### config.mk
export PLATFORM = asap7
export DESIGN_NAME = randomizer_par
export DESIGN_NICKNAME = d
export VERILOG_FILES = /design/src/rtl/randomizer_par.sv
export SDC_FILE = /design/constraint.sdc
export NUM_CORES = 1
export LEC_CHECK = 0
export BUFFER_PORTS_ARGS = -buffer_cell BUFx2_ASAP7_75t_R
export CORE_UTILIZATION = 41
export CORNER = WC
export CTS_BUF_LIST = BUFx8_ASAP7_75t_R
export DETAILED_ROUTE_END_ITERATION = 16
export GPL_ROUTABILITY_DRIVEN = 1
export GPL_TIMING_DRIVEN = 1
export PLACE_DENSITY = 0.64
export SLEW_MARGIN = 20
export SYNTH_ARGS = -nofsm -noshare
export SYNTH_HDL_FRONTEND = slang
export SYNTH_SLANG_ARGS = --single-unit
### constraint.sdc
# times in ps, capacitances in fF
create_clock -name clk -period 885 [get_ports clk]
set_input_delay 265.5 -clock clk [delete_from_list [all_inputs] [get_ports clk]]
set_output_delay 265.5 -clock clk [all_outputs]
set_load 0.5 [all_outputs]
### src/rtl/randomizer_par.sv
// Parallel 1 + x^14 + x^15 scrambler with valid/ready handshake and per-block reseed.
// Optional feature macro: RANDOMIZER_CHECK_EN exposes the live LFSR state on `check`.
module randomizer_par #(
    parameter int          DATA_W      = 8,
    parameter int          BLOCK_WORDS = 12,
    parameter logic [15:1] SEED_INIT   = 15'b000000010101001
) (
    input  logic              clk,
    input  logic              reset,
    input  logic              load,
    input  logic [15:1]       seed,
    input  logic              in_valid,
    output logic              in_ready,
    input  logic [DATA_W-1:0] in_data,
    output logic              out_valid,
    input  logic              out_ready,
    output logic [DATA_W-1:0] out_data,
    output logic              out_sob
`ifdef RANDOMIZER_CHECK_EN
    ,
    output logic [15:1]       check
`endif
);

    localparam int CNT_W = (BLOCK_WORDS > 1) ? $clog2(BLOCK_WORDS) : 1;

    logic [15:1]       lfsr_q, lfsr_d;
    logic [15:1]       seed_q, seed_d;
    logic [CNT_W-1:0]  cnt_q, cnt_d;
    logic              out_valid_q, out_valid_d;
    logic [DATA_W-1:0] out_data_q, out_data_d;
    logic              out_sob_q, out_sob_d;

    logic              accept;
    logic              last_word;
    logic [15:1]       chain [0:DATA_W];
    logic [DATA_W-1:0] scr;

    // Stage gi scrambles the (gi+1)-th bit in time, i.e. in_data MSB first.
    assign chain[0] = lfsr_q;
    generate
        for (genvar gi = 0; gi < DATA_W; gi++) begin : g_step
            logic fb;
            assign fb                 = chain[gi][14] ^ chain[gi][15];
            assign scr[DATA_W-1-gi]   = in_data[DATA_W-1-gi] ^ fb;
            assign chain[gi+1]        = {chain[gi][14:1], fb};
        end
    endgenerate

    // With BLOCK_WORDS == 0 the block never ends, so the seed is never reloaded.
    generate
        if (BLOCK_WORDS == 0) begin : g_no_block
            assign last_word = 1'b0;
        end else begin : g_block
            assign last_word = (cnt_q == CNT_W'(BLOCK_WORDS - 1));
        end
    endgenerate

    assign in_ready = !load && (!out_valid_q || out_ready);
    assign accept   = in_valid && in_ready;

    always_comb begin
        lfsr_d      = lfsr_q;
        seed_d      = seed_q;
        cnt_d       = cnt_q;
        out_valid_d = out_valid_q;
        out_data_d  = out_data_q;
        out_sob_d   = out_sob_q;

        if (load) begin
            seed_d = seed;
            lfsr_d = seed;
            cnt_d  = '0;
        end else if (accept) begin
            if (last_word) begin
                lfsr_d = seed_q;
                cnt_d  = '0;
            end else begin
                lfsr_d = chain[DATA_W];
                // Unframed mode saturates at 1 so only the first word is flagged.
                cnt_d  = (BLOCK_WORDS == 0) ? CNT_W'(1) : cnt_q + CNT_W'(1);
            end
        end

        if (accept) begin
            out_valid_d = 1'b1;
            out_data_d  = scr;
            out_sob_d   = (cnt_q == '0);
        end else if (out_ready) begin
            out_valid_d = 1'b0;
        end
    end

    always_ff @(posedge clk) begin
        if (reset) begin
            lfsr_q      <= SEED_INIT;
            seed_q      <= SEED_INIT;
            cnt_q       <= '0;
            out_valid_q <= 1'b0;
            out_data_q  <= '0;
            out_sob_q   <= 1'b0;
        end else begin
            lfsr_q      <= lfsr_d;
            seed_q      <= seed_d;
            cnt_q       <= cnt_d;
            out_valid_q <= out_valid_d;
            out_data_q  <= out_data_d;
            out_sob_q   <= out_sob_d;
        end
    end

    assign out_valid = out_valid_q;
    assign out_data  = out_data_q;
    assign out_sob   = out_sob_q;

`ifdef RANDOMIZER_CHECK_EN
    assign check = lfsr_q;
`endif

endmodule

; ---- Yosys cells after proc, flatten, opt, wreduce, memory -nomap -nowiden
; Cells that the tools add are included.
[classes]
addsub = 1
n_reduce_logical = 9
n_bitwise = 16
n_eq_ne = 1
mux = 6
[op_table]
columns = operator, n
row1 = 15-bit two-way mux, 3
row2 = 1-bit XOR, 16
row3 = 4-bit by 1-bit adder with 4-bit output (second input constant), 1
row4 = 4-bit == test (second input constant), 1
row5 = 4-bit zero test, 1
row6 = 4-bit two-way mux, 1
row7 = 2-bit nonzero test, 2
row8 = 1-bit logical AND, 2
row9 = 1-bit zero test, 2
row10 = 1-bit two-way mux, 2
row11 = 2-bit OR reduction, 1
row12 = 1-bit logical OR, 1
[word_totals]
word_cells = 39
output_inout_bits = 11
inputBits = 28
register_bits = 44

; ---- Logic depth before layout (Yosys ltp)
; Gate-level depths: netlist (run 1).
[logic_depth]
ltp_word = 6
mapped_depth = 8
mapped_depth_nobuf = 4

; ---- Worst setup path before layout (run 1)
; OpenSTA, ideal clock, no wires.
[synth_timing]
path_kind = input-to-output
startpoint = in load
endpoint = out in_ready
required_ps = 619.5
slack_ps = 273.3
t_arrival_ps = 346.2
n_path_buf = 2
path_stages = 3
cell_sequence = BUFx4f -> BUFx12f -> NOR2x1
[synth_between]
elab_chain_len = 2
[synth_rtl]
columns = item, line
row1 = "start, declared", 10  ; input logic load,
row2 = 1-bit zero test, 59  ; assign in_ready = !load && (!out_valid_q || out_ready);
row3 = 1-bit logical AND, 59
row4 = "end, declared", 13  ; output logic in_ready,
; Every way passes these cells.

; ---- Worst setup path after layout (run 1)
; Same ends and word-level chain as after synthesis.

==> flow_summary.ini, run 1 <==
[sta]
finalHoldViolCount = 0
fmax_mhz = 1470
min_period_over_period_pct = 76.9
min_period_ps = 681
maxSlewHeadroom_pct = 25.5
worst_clock_skew_ps = 4.75
fin_tns_setup_ps = 0
final_max_slew_viol_count = 0
holdWs_ps = 77.6
worst_pin_slew_ps = 238
rsz0062_at_grt = false
final-setup-viol-count = 0

[cts]
cts_tree = built
htree_levels = 2
cts_hold_buf = 0
cts_sinks = 44
clock_path_buffers = 2
postCtsSetupBuffers = 0
clk_pin_slew_ps = 27
ctsRootBufferMaster = BUFx8
worstSkewPairLatency_ps = 70
post_cts_resized = 0
cts-buffers-inserted = 5

[synthesis]
synth_cell_types = 30
syn_nets = 284
yosysWarnings = 1
yosys_register_bits = 44
syn-cell-area_um2 = 35.5
synth_cells = 256
yosysSeqAreaShare_pct = 36.1
avgSynthCellArea_um2 = 0.139

[placed_design]
io_buffers = 38
dp_hpwl_um = 455
gp_congestion = 0.539
placed_cells = 322

[power_and_ir_drop]
p_switching_mw = 0.0276
finalPower_mw = 0.109
combPwrFrac_pct = 19.5
ir_worst_vdd_mv = 0.931
internal-power_mw = 0.0806
pwr-share-clk_pct = 31.9
p_leak_nw = 403
switching_share_pct = 25.4
seq_power_share_pct = 48.6
p_per_area_mw_per_mm2 = 2910

[cells_and_area]
drive_gt1_share_pct = 44.3
area_growth_pct = 5.17
n_antenna_cell = 0
nNetsFinal = 289
layout.cells.non_filler = 330
postLayoutCoreUtil_pct = 44.1

[drt]
wl_um = 647
drt-pass1-iter-count = 3
wl_per_cell_um = 1.96
drc = 0
postRouteAntennaNets = 0
drt_iter0_markers = 37
vias_per_cell = 6.83
vias = 2254

[hold_path]
whs_path_depth = 1
hold_path_end = seed_q[3]$_SDFFE_PP0P_
min-delay-start = seed_q[3]$_SDFFE_PP0P_
min_path_type = register to register

[floorplan]
dieArea_um2 = 128
die_y_um = 11.3
start_util_pct = 41.9
die_width_um = 11.3
core_um2 = 84.8
rows = 34
io_pins = 39

[grt]
grt_overflow = 0
grt.total_usage_pct = 6.58
grt_max_degree = 29
grt_pass1_vias = 2177
grt_pass1_wl_mm = 1.04

[critical_path]
r2r_start = cnt_q[2]$_SDFFE_PP0P_
r2r-end = lfsr_q[7]$_SDFFE_PP0P_
cp_data_required_time_ps = 620
worst_ep_arrival_time_ps = 415
end_kind = output pin
rrSetupSlack_ps = 418
reg2reg_depth = 4
crit_type = input pin to output pin
crit_fanout = 17
startpoint_type = input pin

[flow_run]
maxCapViolations = 0

[run_status]
status = complete, no violations
## worst max-delay path, stage by stage
cell and delay (ps):
BUFx2 71, NOR2x1 40, BUFx2 37
## area by class of cell
class	instances	area [µm²]
fillers	431	47.4
clock inverters	2	0.131
multi-input cells	153	17.7
inverters	18	0.875
well taps	68	1.98
repair buffers	39	2.86
clock buffers	6	1.05
flip-flops and latches	44	12.8
## cells by family after synthesis
logic type | count (synthesis) | synth area share (%)
AO/OA/AOI/OAI | 74 | 25.3
XOR/XNOR | 17 | 7.71
buffers and inverters | 59 | 14.2
flip-flops | 44 | 36.1
AND/OR/NAND/NOR | 62 | 16.7
## power groups by stage
stage | sequential [mW] | combinational (mW) | clock [mW]
after floorplan | 0.0539 | 0.0203 | 0
after global placement | 0.0542 | 0.0211 | 0
after detailed placement | 0.0543 | 0.0213 | 0
after CTS | 0.0528 | 0.0213 | 0.0349
after global routing | 0.0530 | 0.0224 | 0.0365
final | 0.0528 | 0.0212 | 0.0347
## cells in the mapped netlist
library cell	number	area share, %
XOR2x2	8	3.6
NAND2x1	27	6.6
AOI21x1	8	2.6
AND3x1	2	0.49
AND4x1	9	2.6
AO21x1	13	3.2
OAI21x1	6	2.0
OA211x2	22	7.2
NOR2x2	2	0.82
BUFx3	3	0.74
INVx3	2	0.41
OA21x2	10	2.9
AOI211x1	7	3.4
AND2x2	4	0.98
INVx2	1	0.16
XNOR2x2	8	3.6
AND4x2	7	2.3
BUFx12f	2	1.5
AND5x1	1	0.33
OR2x2	5	1.2
DFFHQNx1	44	36
BUFx4f	3	0.98
OR4x1	2	0.57
AOI221x1	4	2.3
AO221x1	4	1.6
NOR2x1	3	0.74
XNOR2x1	1	0.49
INVx1	15	1.8
BUFx2	24	4.9
BUFx6f	9	3.7
## worst max-delay path by stage
stage | slack (ps) | from | depth (start not counted) | end
6_report | 204 | load | 3 | in_ready
5_1_grt | 197 | load | 3 | in_ready
4_1_cts | 203 | load | 3 | in_ready
3_5_place_dp | 205 | load | 3 | in_ready
3_3_place_gp | 207 | load | 3 | in_ready
2_1_floorplan | 273 | load | 3 | in_ready
## metrics by stage
stage                     worst slack (ps)  area, µm²
final                                  204       37.4
after global routing                   197       37.4
after CTS                              203       37.4
after detailed placement               205       36.2
after global placement                 207       36.2
after floorplan                        273       35.5
## cell usage in the layout (no fill, tap or decap), types with 4 or more instances in the layout
cell type   n
OAI21x1     6
NAND2x1    27
DFFHQNx1   44
AND2x2      4
AO21x1     13
BUFx8       6
OA211x2    22
XOR2x2      8
AND4x1      9
INVx1      15
AOI221x1    4
BUFx2      38
OA21x2     10
XNOR2x2     8
AND4x2      7
OR2x2       5
AO221x1     4
AOI21x1     8
AOI211x1    7
## flip-flops by register name, indices dropped and copies added, names as in the netlist
register and flops:
cnt_q 4, lfsr_q 15, out_data 8, out_sob 1, out_valid 1, seed_q 15
## layer usage
metal / track usage [%] / wire (µm)
M7: 0 / 0
M6: 0 / 0
M5: 2.20 / 24
M4: 2.60 / 57
M3: 12.4 / 295
M2: 15.1 / 271
No activity file was read; power rests on OpenSTA's default activity.
==> run 2: changes to the inputs <==
PLACE_DENSITY = 0.66   (was 0.64)
clock period = 565 ps   (was 885 ps; I/O delays follow)
==> flow_summary.ini, run 2 (synthesis gave the netlist of run 1 again) <==
[cts]
cts-buffers-inserted = 5
worstSkewPairLatency_ps = 69
postCtsSetupBuffers = 0
cts_sinks = 44
htree_levels = 2
clk_pin_slew_ps = 24
clock_path_buffers = 2
cts_hold_buf = 0
post_cts_resized = 0
ctsRootBufferMaster = BUFx8
cts_tree = built

[cells_and_area]
area_growth_pct = 5.87
final_cell_mix = DFFHQNx1 (44), BUFx2 (42), NAND2x1 (27), OA211x2 (22), INVx1 (14)
nNetsFinal = 292
layout_commonest_cell = DFFHQNx1
n_antenna_cell = 0
drive_gt1_share_pct = 45.1

[sta]
final_max_slew_viol_count = 0
maxSlewHeadroom_pct = 29.0
worst_clock_skew_ps = 3.73
holdWs_ps = 77.2
final-setup-viol-count = 0
min_period_ps = 453
worst_pin_slew_ps = 227
fmax_mhz = 2210
min_period_over_period_pct = 80.1
fin_tns_setup_ps = 0
finalHoldViolCount = 0
rsz0062_at_grt = false

[drt]
postRouteAntennaNets = 0
wl_um = 634
vias = 2225
drc = 0
drt_iter0_markers = 50
drt-pass1-iter-count = 3
vias_per_cell = 6.70
wl_per_cell_um = 1.91

[power_and_ir_drop]
p_switching_mw = 0.0410
switching_share_pct = 23.9
pwr-share-clk_pct = 32.6
ir_worst_vdd_mv = 1.36
seq_power_share_pct = 48.2
combPwrFrac_pct = 19.2
p_per_area_mw_per_mm2 = 4560
internal-power_mw = 0.130
p_leak_nw = 408

[floorplan]
rows = 34
die_y_um = 11.3
core_um2 = 84.8
start_util_pct = 41.9
dieArea_um2 = 128
die_width_um = 11.3
io_pins = 39

[critical_path]
crit_slowest_cell = BUFx2
end_kind = output pin
critPathMaxStageDelay_ps = 49
worst_ep_arrival_time_ps = 283
path_buf_inv = 2
startpoint_type = input pin
crit_type = input pin to output pin
worst_path_most_repeated_cell = BUFx2
crit_fanout = 8
cp_data_required_time_ps = 396
path_cells = BUFx2 -> NOR2x1 -> BUFx2
cp_top_family = buffers and inverters

[placed_design]
dp_hpwl_um = 458
io_buffers = 38
gp_congestion = 0.549

[flow_run]
maxCapViolations = 0

[grt]
grt_pass1_wl_mm = 1.00
grt_overflow = 0
grt.total_usage_pct = 6.30
grt_max_degree = 29
grt_pass1_vias = 2067

[hold_path]
min_path_type = register to register

[run_status]
status = complete, no violations
==> run 2: cell count changes in the layout (fill, tap and decap cells not counted), sizes merged <==
cell	before	now
BUF	45	49
INV	20	18
==> run 2: per-layer routing <==
layer,vias up,GRT usage [%],wire (µm)
M7,-,0,0
M6,0,0,0
M5,0,1.47,14
M4,21,2.35,60
M3,123,11.6,290
M2,1200,15.5,269
M1,881,-,-
==> run 2: power groups by stage <==
| stage | logic, mW | registers (mW) | clock network (mW) |
|---|---|---|---|
| after floorplan | 0.0316 | 0.0844 | 0 |
| after global placement | 0.0329 | 0.0850 | 0 |
| after detailed placement | 0.0332 | 0.0850 | 0 |
| after CTS | 0.0332 | 0.0827 | 0.0563 |
| after global routing | 0.0347 | 0.0830 | 0.0590 |
| final | 0.0329 | 0.0827 | 0.0559 |
==> run 2: worst paths after layout <==
path / end / from / slack [ps] / cells after the start
hold reg to reg: seed_q[3]$_SDFFE_PP0P_ / seed_q[3]$_SDFFE_PP0P_ / 77 / 1
setup reg to reg: lfsr_q[13]$_SDFFE_PP0P_ / cnt_q[0]$_SDFFE_PP0P_ / 167 / 3
setup / recovery: in_ready / load / 112 / 3
hold / removal: seed_q[3]$_SDFFE_PP0P_ / seed_q[3]$_SDFFE_PP0P_ / 77 / 1
==> run 2: cell type report <==
| type | instances | area [µm²] |
|---|---|---|
| Clock buffer | 7 | 1.22 |
| Fill cell | 433 | 47.1 |
| Inverter | 18 | 0.875 |
| Multi-Input combinational cell | 153 | 17.7 |
| Sequential cell | 44 | 12.8 |
| Tap cell | 68 | 1.98 |
| Timing Repair Buffer | 42 | 3.06 |
==> run 2: per-stage QoR <==
| stage | cells | power (mW) | worst slack (ps) | utilization, % | instance area (µm²) |
|---|---|---|---|---|---|
| floorplan | 256 | 0.116 | 141 | - | 35.5 |
| global placement | 325 | 0.118 | 90.3 | 42.9 | 36.4 |
| detailed placement | 325 | 0.118 | 86.6 | 42.9 | 36.4 |
| CTS | 332 | 0.172 | 110 | 44.4 | 37.6 |
| global route | 332 | 0.177 | 107 | 44.4 | 37.6 |
| finish | 332 | 0.171 | 112 | 44.4 | 37.6 |
==> run 2: worst reg2reg max path: stages (launching register included) <==
cell and delay [ps]:
DFFHQNx1 120, OR4x1 134, AOI211x1 72, OA211x2 65
==> run 3: changes to the inputs <==
clock period = 370 ps   (was 565 ps; I/O delays follow)
==> flow_summary.ini, run 3 (synthesis gave the netlist of run 1 again) <==
[cts]
cts_hold_buf = 0
post_cts_resized = 0
ctsRootBufferMaster = BUFx8
clock_path_buffers = 2
cts-buffers-inserted = 5
clk_pin_slew_ps = 25
cts_tree = built
htree_levels = 2
postCtsSetupBuffers = 0
cts_sinks = 44
worstSkewPairLatency_ps = 69

[critical_path]
startpoint_type = register
worst_ep_arrival_time_ps = 244
rrSetupSlack_ps = 33
r2r-end = lfsr_q[5]$_SDFFE_PP0P_
reg2reg_depth = 4
r2r_start = cnt_q[0]$_SDFFE_PP0P_
end_kind = output pin
crit_fanout = 3
cp_data_required_time_ps = 259
crit_type = register to output pin

[drt]
wl_um = 614
m2_length_um = 253
postRouteAntennaNets = 0
vias = 2206
drt_iter0_markers = 44
vias_per_cell = 6.47
drt-pass1-iter-count = 3
wl_m4_um = 57
wl_m3_um = 287
wl_per_cell_um = 1.80
drc = 0

[sta]
holdWs_ps = 77.6
fmax_mhz = 2810
maxSlewHeadroom_pct = 67.6
min_period_over_period_pct = 96.1
fin_tns_setup_ps = 0
final-setup-viol-count = 0
final_max_slew_viol_count = 0
min_period_ps = 355
rsz0062_at_grt = false
finalHoldViolCount = 0
worst_pin_slew_ps = 104
worst_clock_skew_ps = 3.65
layout_setup_ws_ps = 14.6

[placed_design]
dp_hpwl_um = 453
gp_congestion = 0.570
pre_cts_slack_ps = 7.51
io_buffers = 38

[power_and_ir_drop]
internal-power_mw = 0.188
p_switching_mw = 0.0645
combPwrFrac_pct = 20.7
seq_power_share_pct = 49.9
ir_worst_vdd_mv = 1.74
p_leak_nw = 425
pwr-share-clk_pct = 29.5
p_per_area_mw_per_mm2 = 6580
switching_share_pct = 25.5

[cells_and_area]
n_antenna_cell = 0
area_growth_pct = 8.08
drive_gt1_share_pct = 46.5
nNetsFinal = 300
final_cell_mix = DFFHQNx1 (44), BUFx2 (44), NAND2x1 (27), OA211x2 (22), INVx1 (15)

[flow_run]
maxCapViolations = 0

[floorplan]
die_y_um = 11.3
io_pins = 39
rows = 34
start_util_pct = 41.9
die_width_um = 11.3
core_um2 = 84.8
dieArea_um2 = 128

[hold_path]
whs_path_depth = 1
hold_path_end = seed_q[3]$_SDFFE_PP0P_
min_path_type = register to register
min-delay-start = seed_q[3]$_SDFFE_PP0P_

[grt]
grt_pass1_wl_um = 988
grt_pass1_vias = 2057
grt_overflow = 0
grt_max_degree = 29
grt.total_usage_pct = 6.15

[run_status]
status = complete, no violations
==> run 3: layer usage <==
layer	global-route usage (%)	share of wire, %	vias up
M1	-	-	898
M2	14.7	41	1165
M3	11.7	47	116
M4	2.35	9.3	27
M5	1.37	2.6	0
M6	0	0	0
M7	0	0	-
==> run 3: worst max path at each step <==
stage / start / endpoint / slack [ps] / depth (start not counted)
final: out_valid$_SDFFE_PP0P_ / in_ready / 15 / 3
after CTS: out_valid$_SDFFE_PP0P_ / in_ready / 13 / 3
after global routing: out_valid$_SDFFE_PP0P_ / in_ready / 5 / 3
after floorplan: in_valid / out_sob$_SDFFE_PP0P_ / 5 / 5
after global placement: out_ready / lfsr_q[11]$_SDFFE_PP0P_ / 9 / 5
after detailed placement: out_ready / lfsr_q[11]$_SDFFE_PP0P_ / 8 / 5
==> run 3: power by group through the flow <==
stage | Sequential (mW) | Combinational, mW | Clock [mW]
final | 0.126 | 0.0523 | 0.0745
after global routing | 0.127 | 0.0552 | 0.0786
after CTS | 0.126 | 0.0528 | 0.0754
after detailed placement | 0.130 | 0.0527 | 0
after global placement | 0.130 | 0.0524 | 0
after floorplan | 0.129 | 0.0481 | 0
==> run 3: through the flow <==
stage / util (%) / power [mW] / instance area [µm²] / std cells
2_1_floorplan: - / 0.177 / 35.5 / 256
3_3_place_gp: 44.1 / 0.182 / 37.4 / 333
3_5_place_dp: 44.1 / 0.182 / 37.4 / 333
4_1_cts: 45.3 / 0.254 / 38.4 / 341
5_1_grt: 45.3 / 0.260 / 38.4 / 341
6_report: 45.3 / 0.253 / 38.4 / 341
==> run 3: layout make-up <==
| class | count | area, µm² |
|---|---|---|
| flip-flops and latches | 44 | 12.8 |
| well taps | 68 | 1.98 |
| repair buffers | 50 | 4.02 |
| clock buffers | 5 | 0.875 |
| inverters | 18 | 0.875 |
| multi-input cells | 153 | 17.7 |
| clock inverters | 3 | 0.175 |
| fillers | 461 | 46.3 |
==> run 3: worst max-delay path, cell delays in order, from the launching register on <==
cell,delay (ps)
DFFHQNx1,95
NOR2x1,32
NOR2x1,19
BUFx2,31
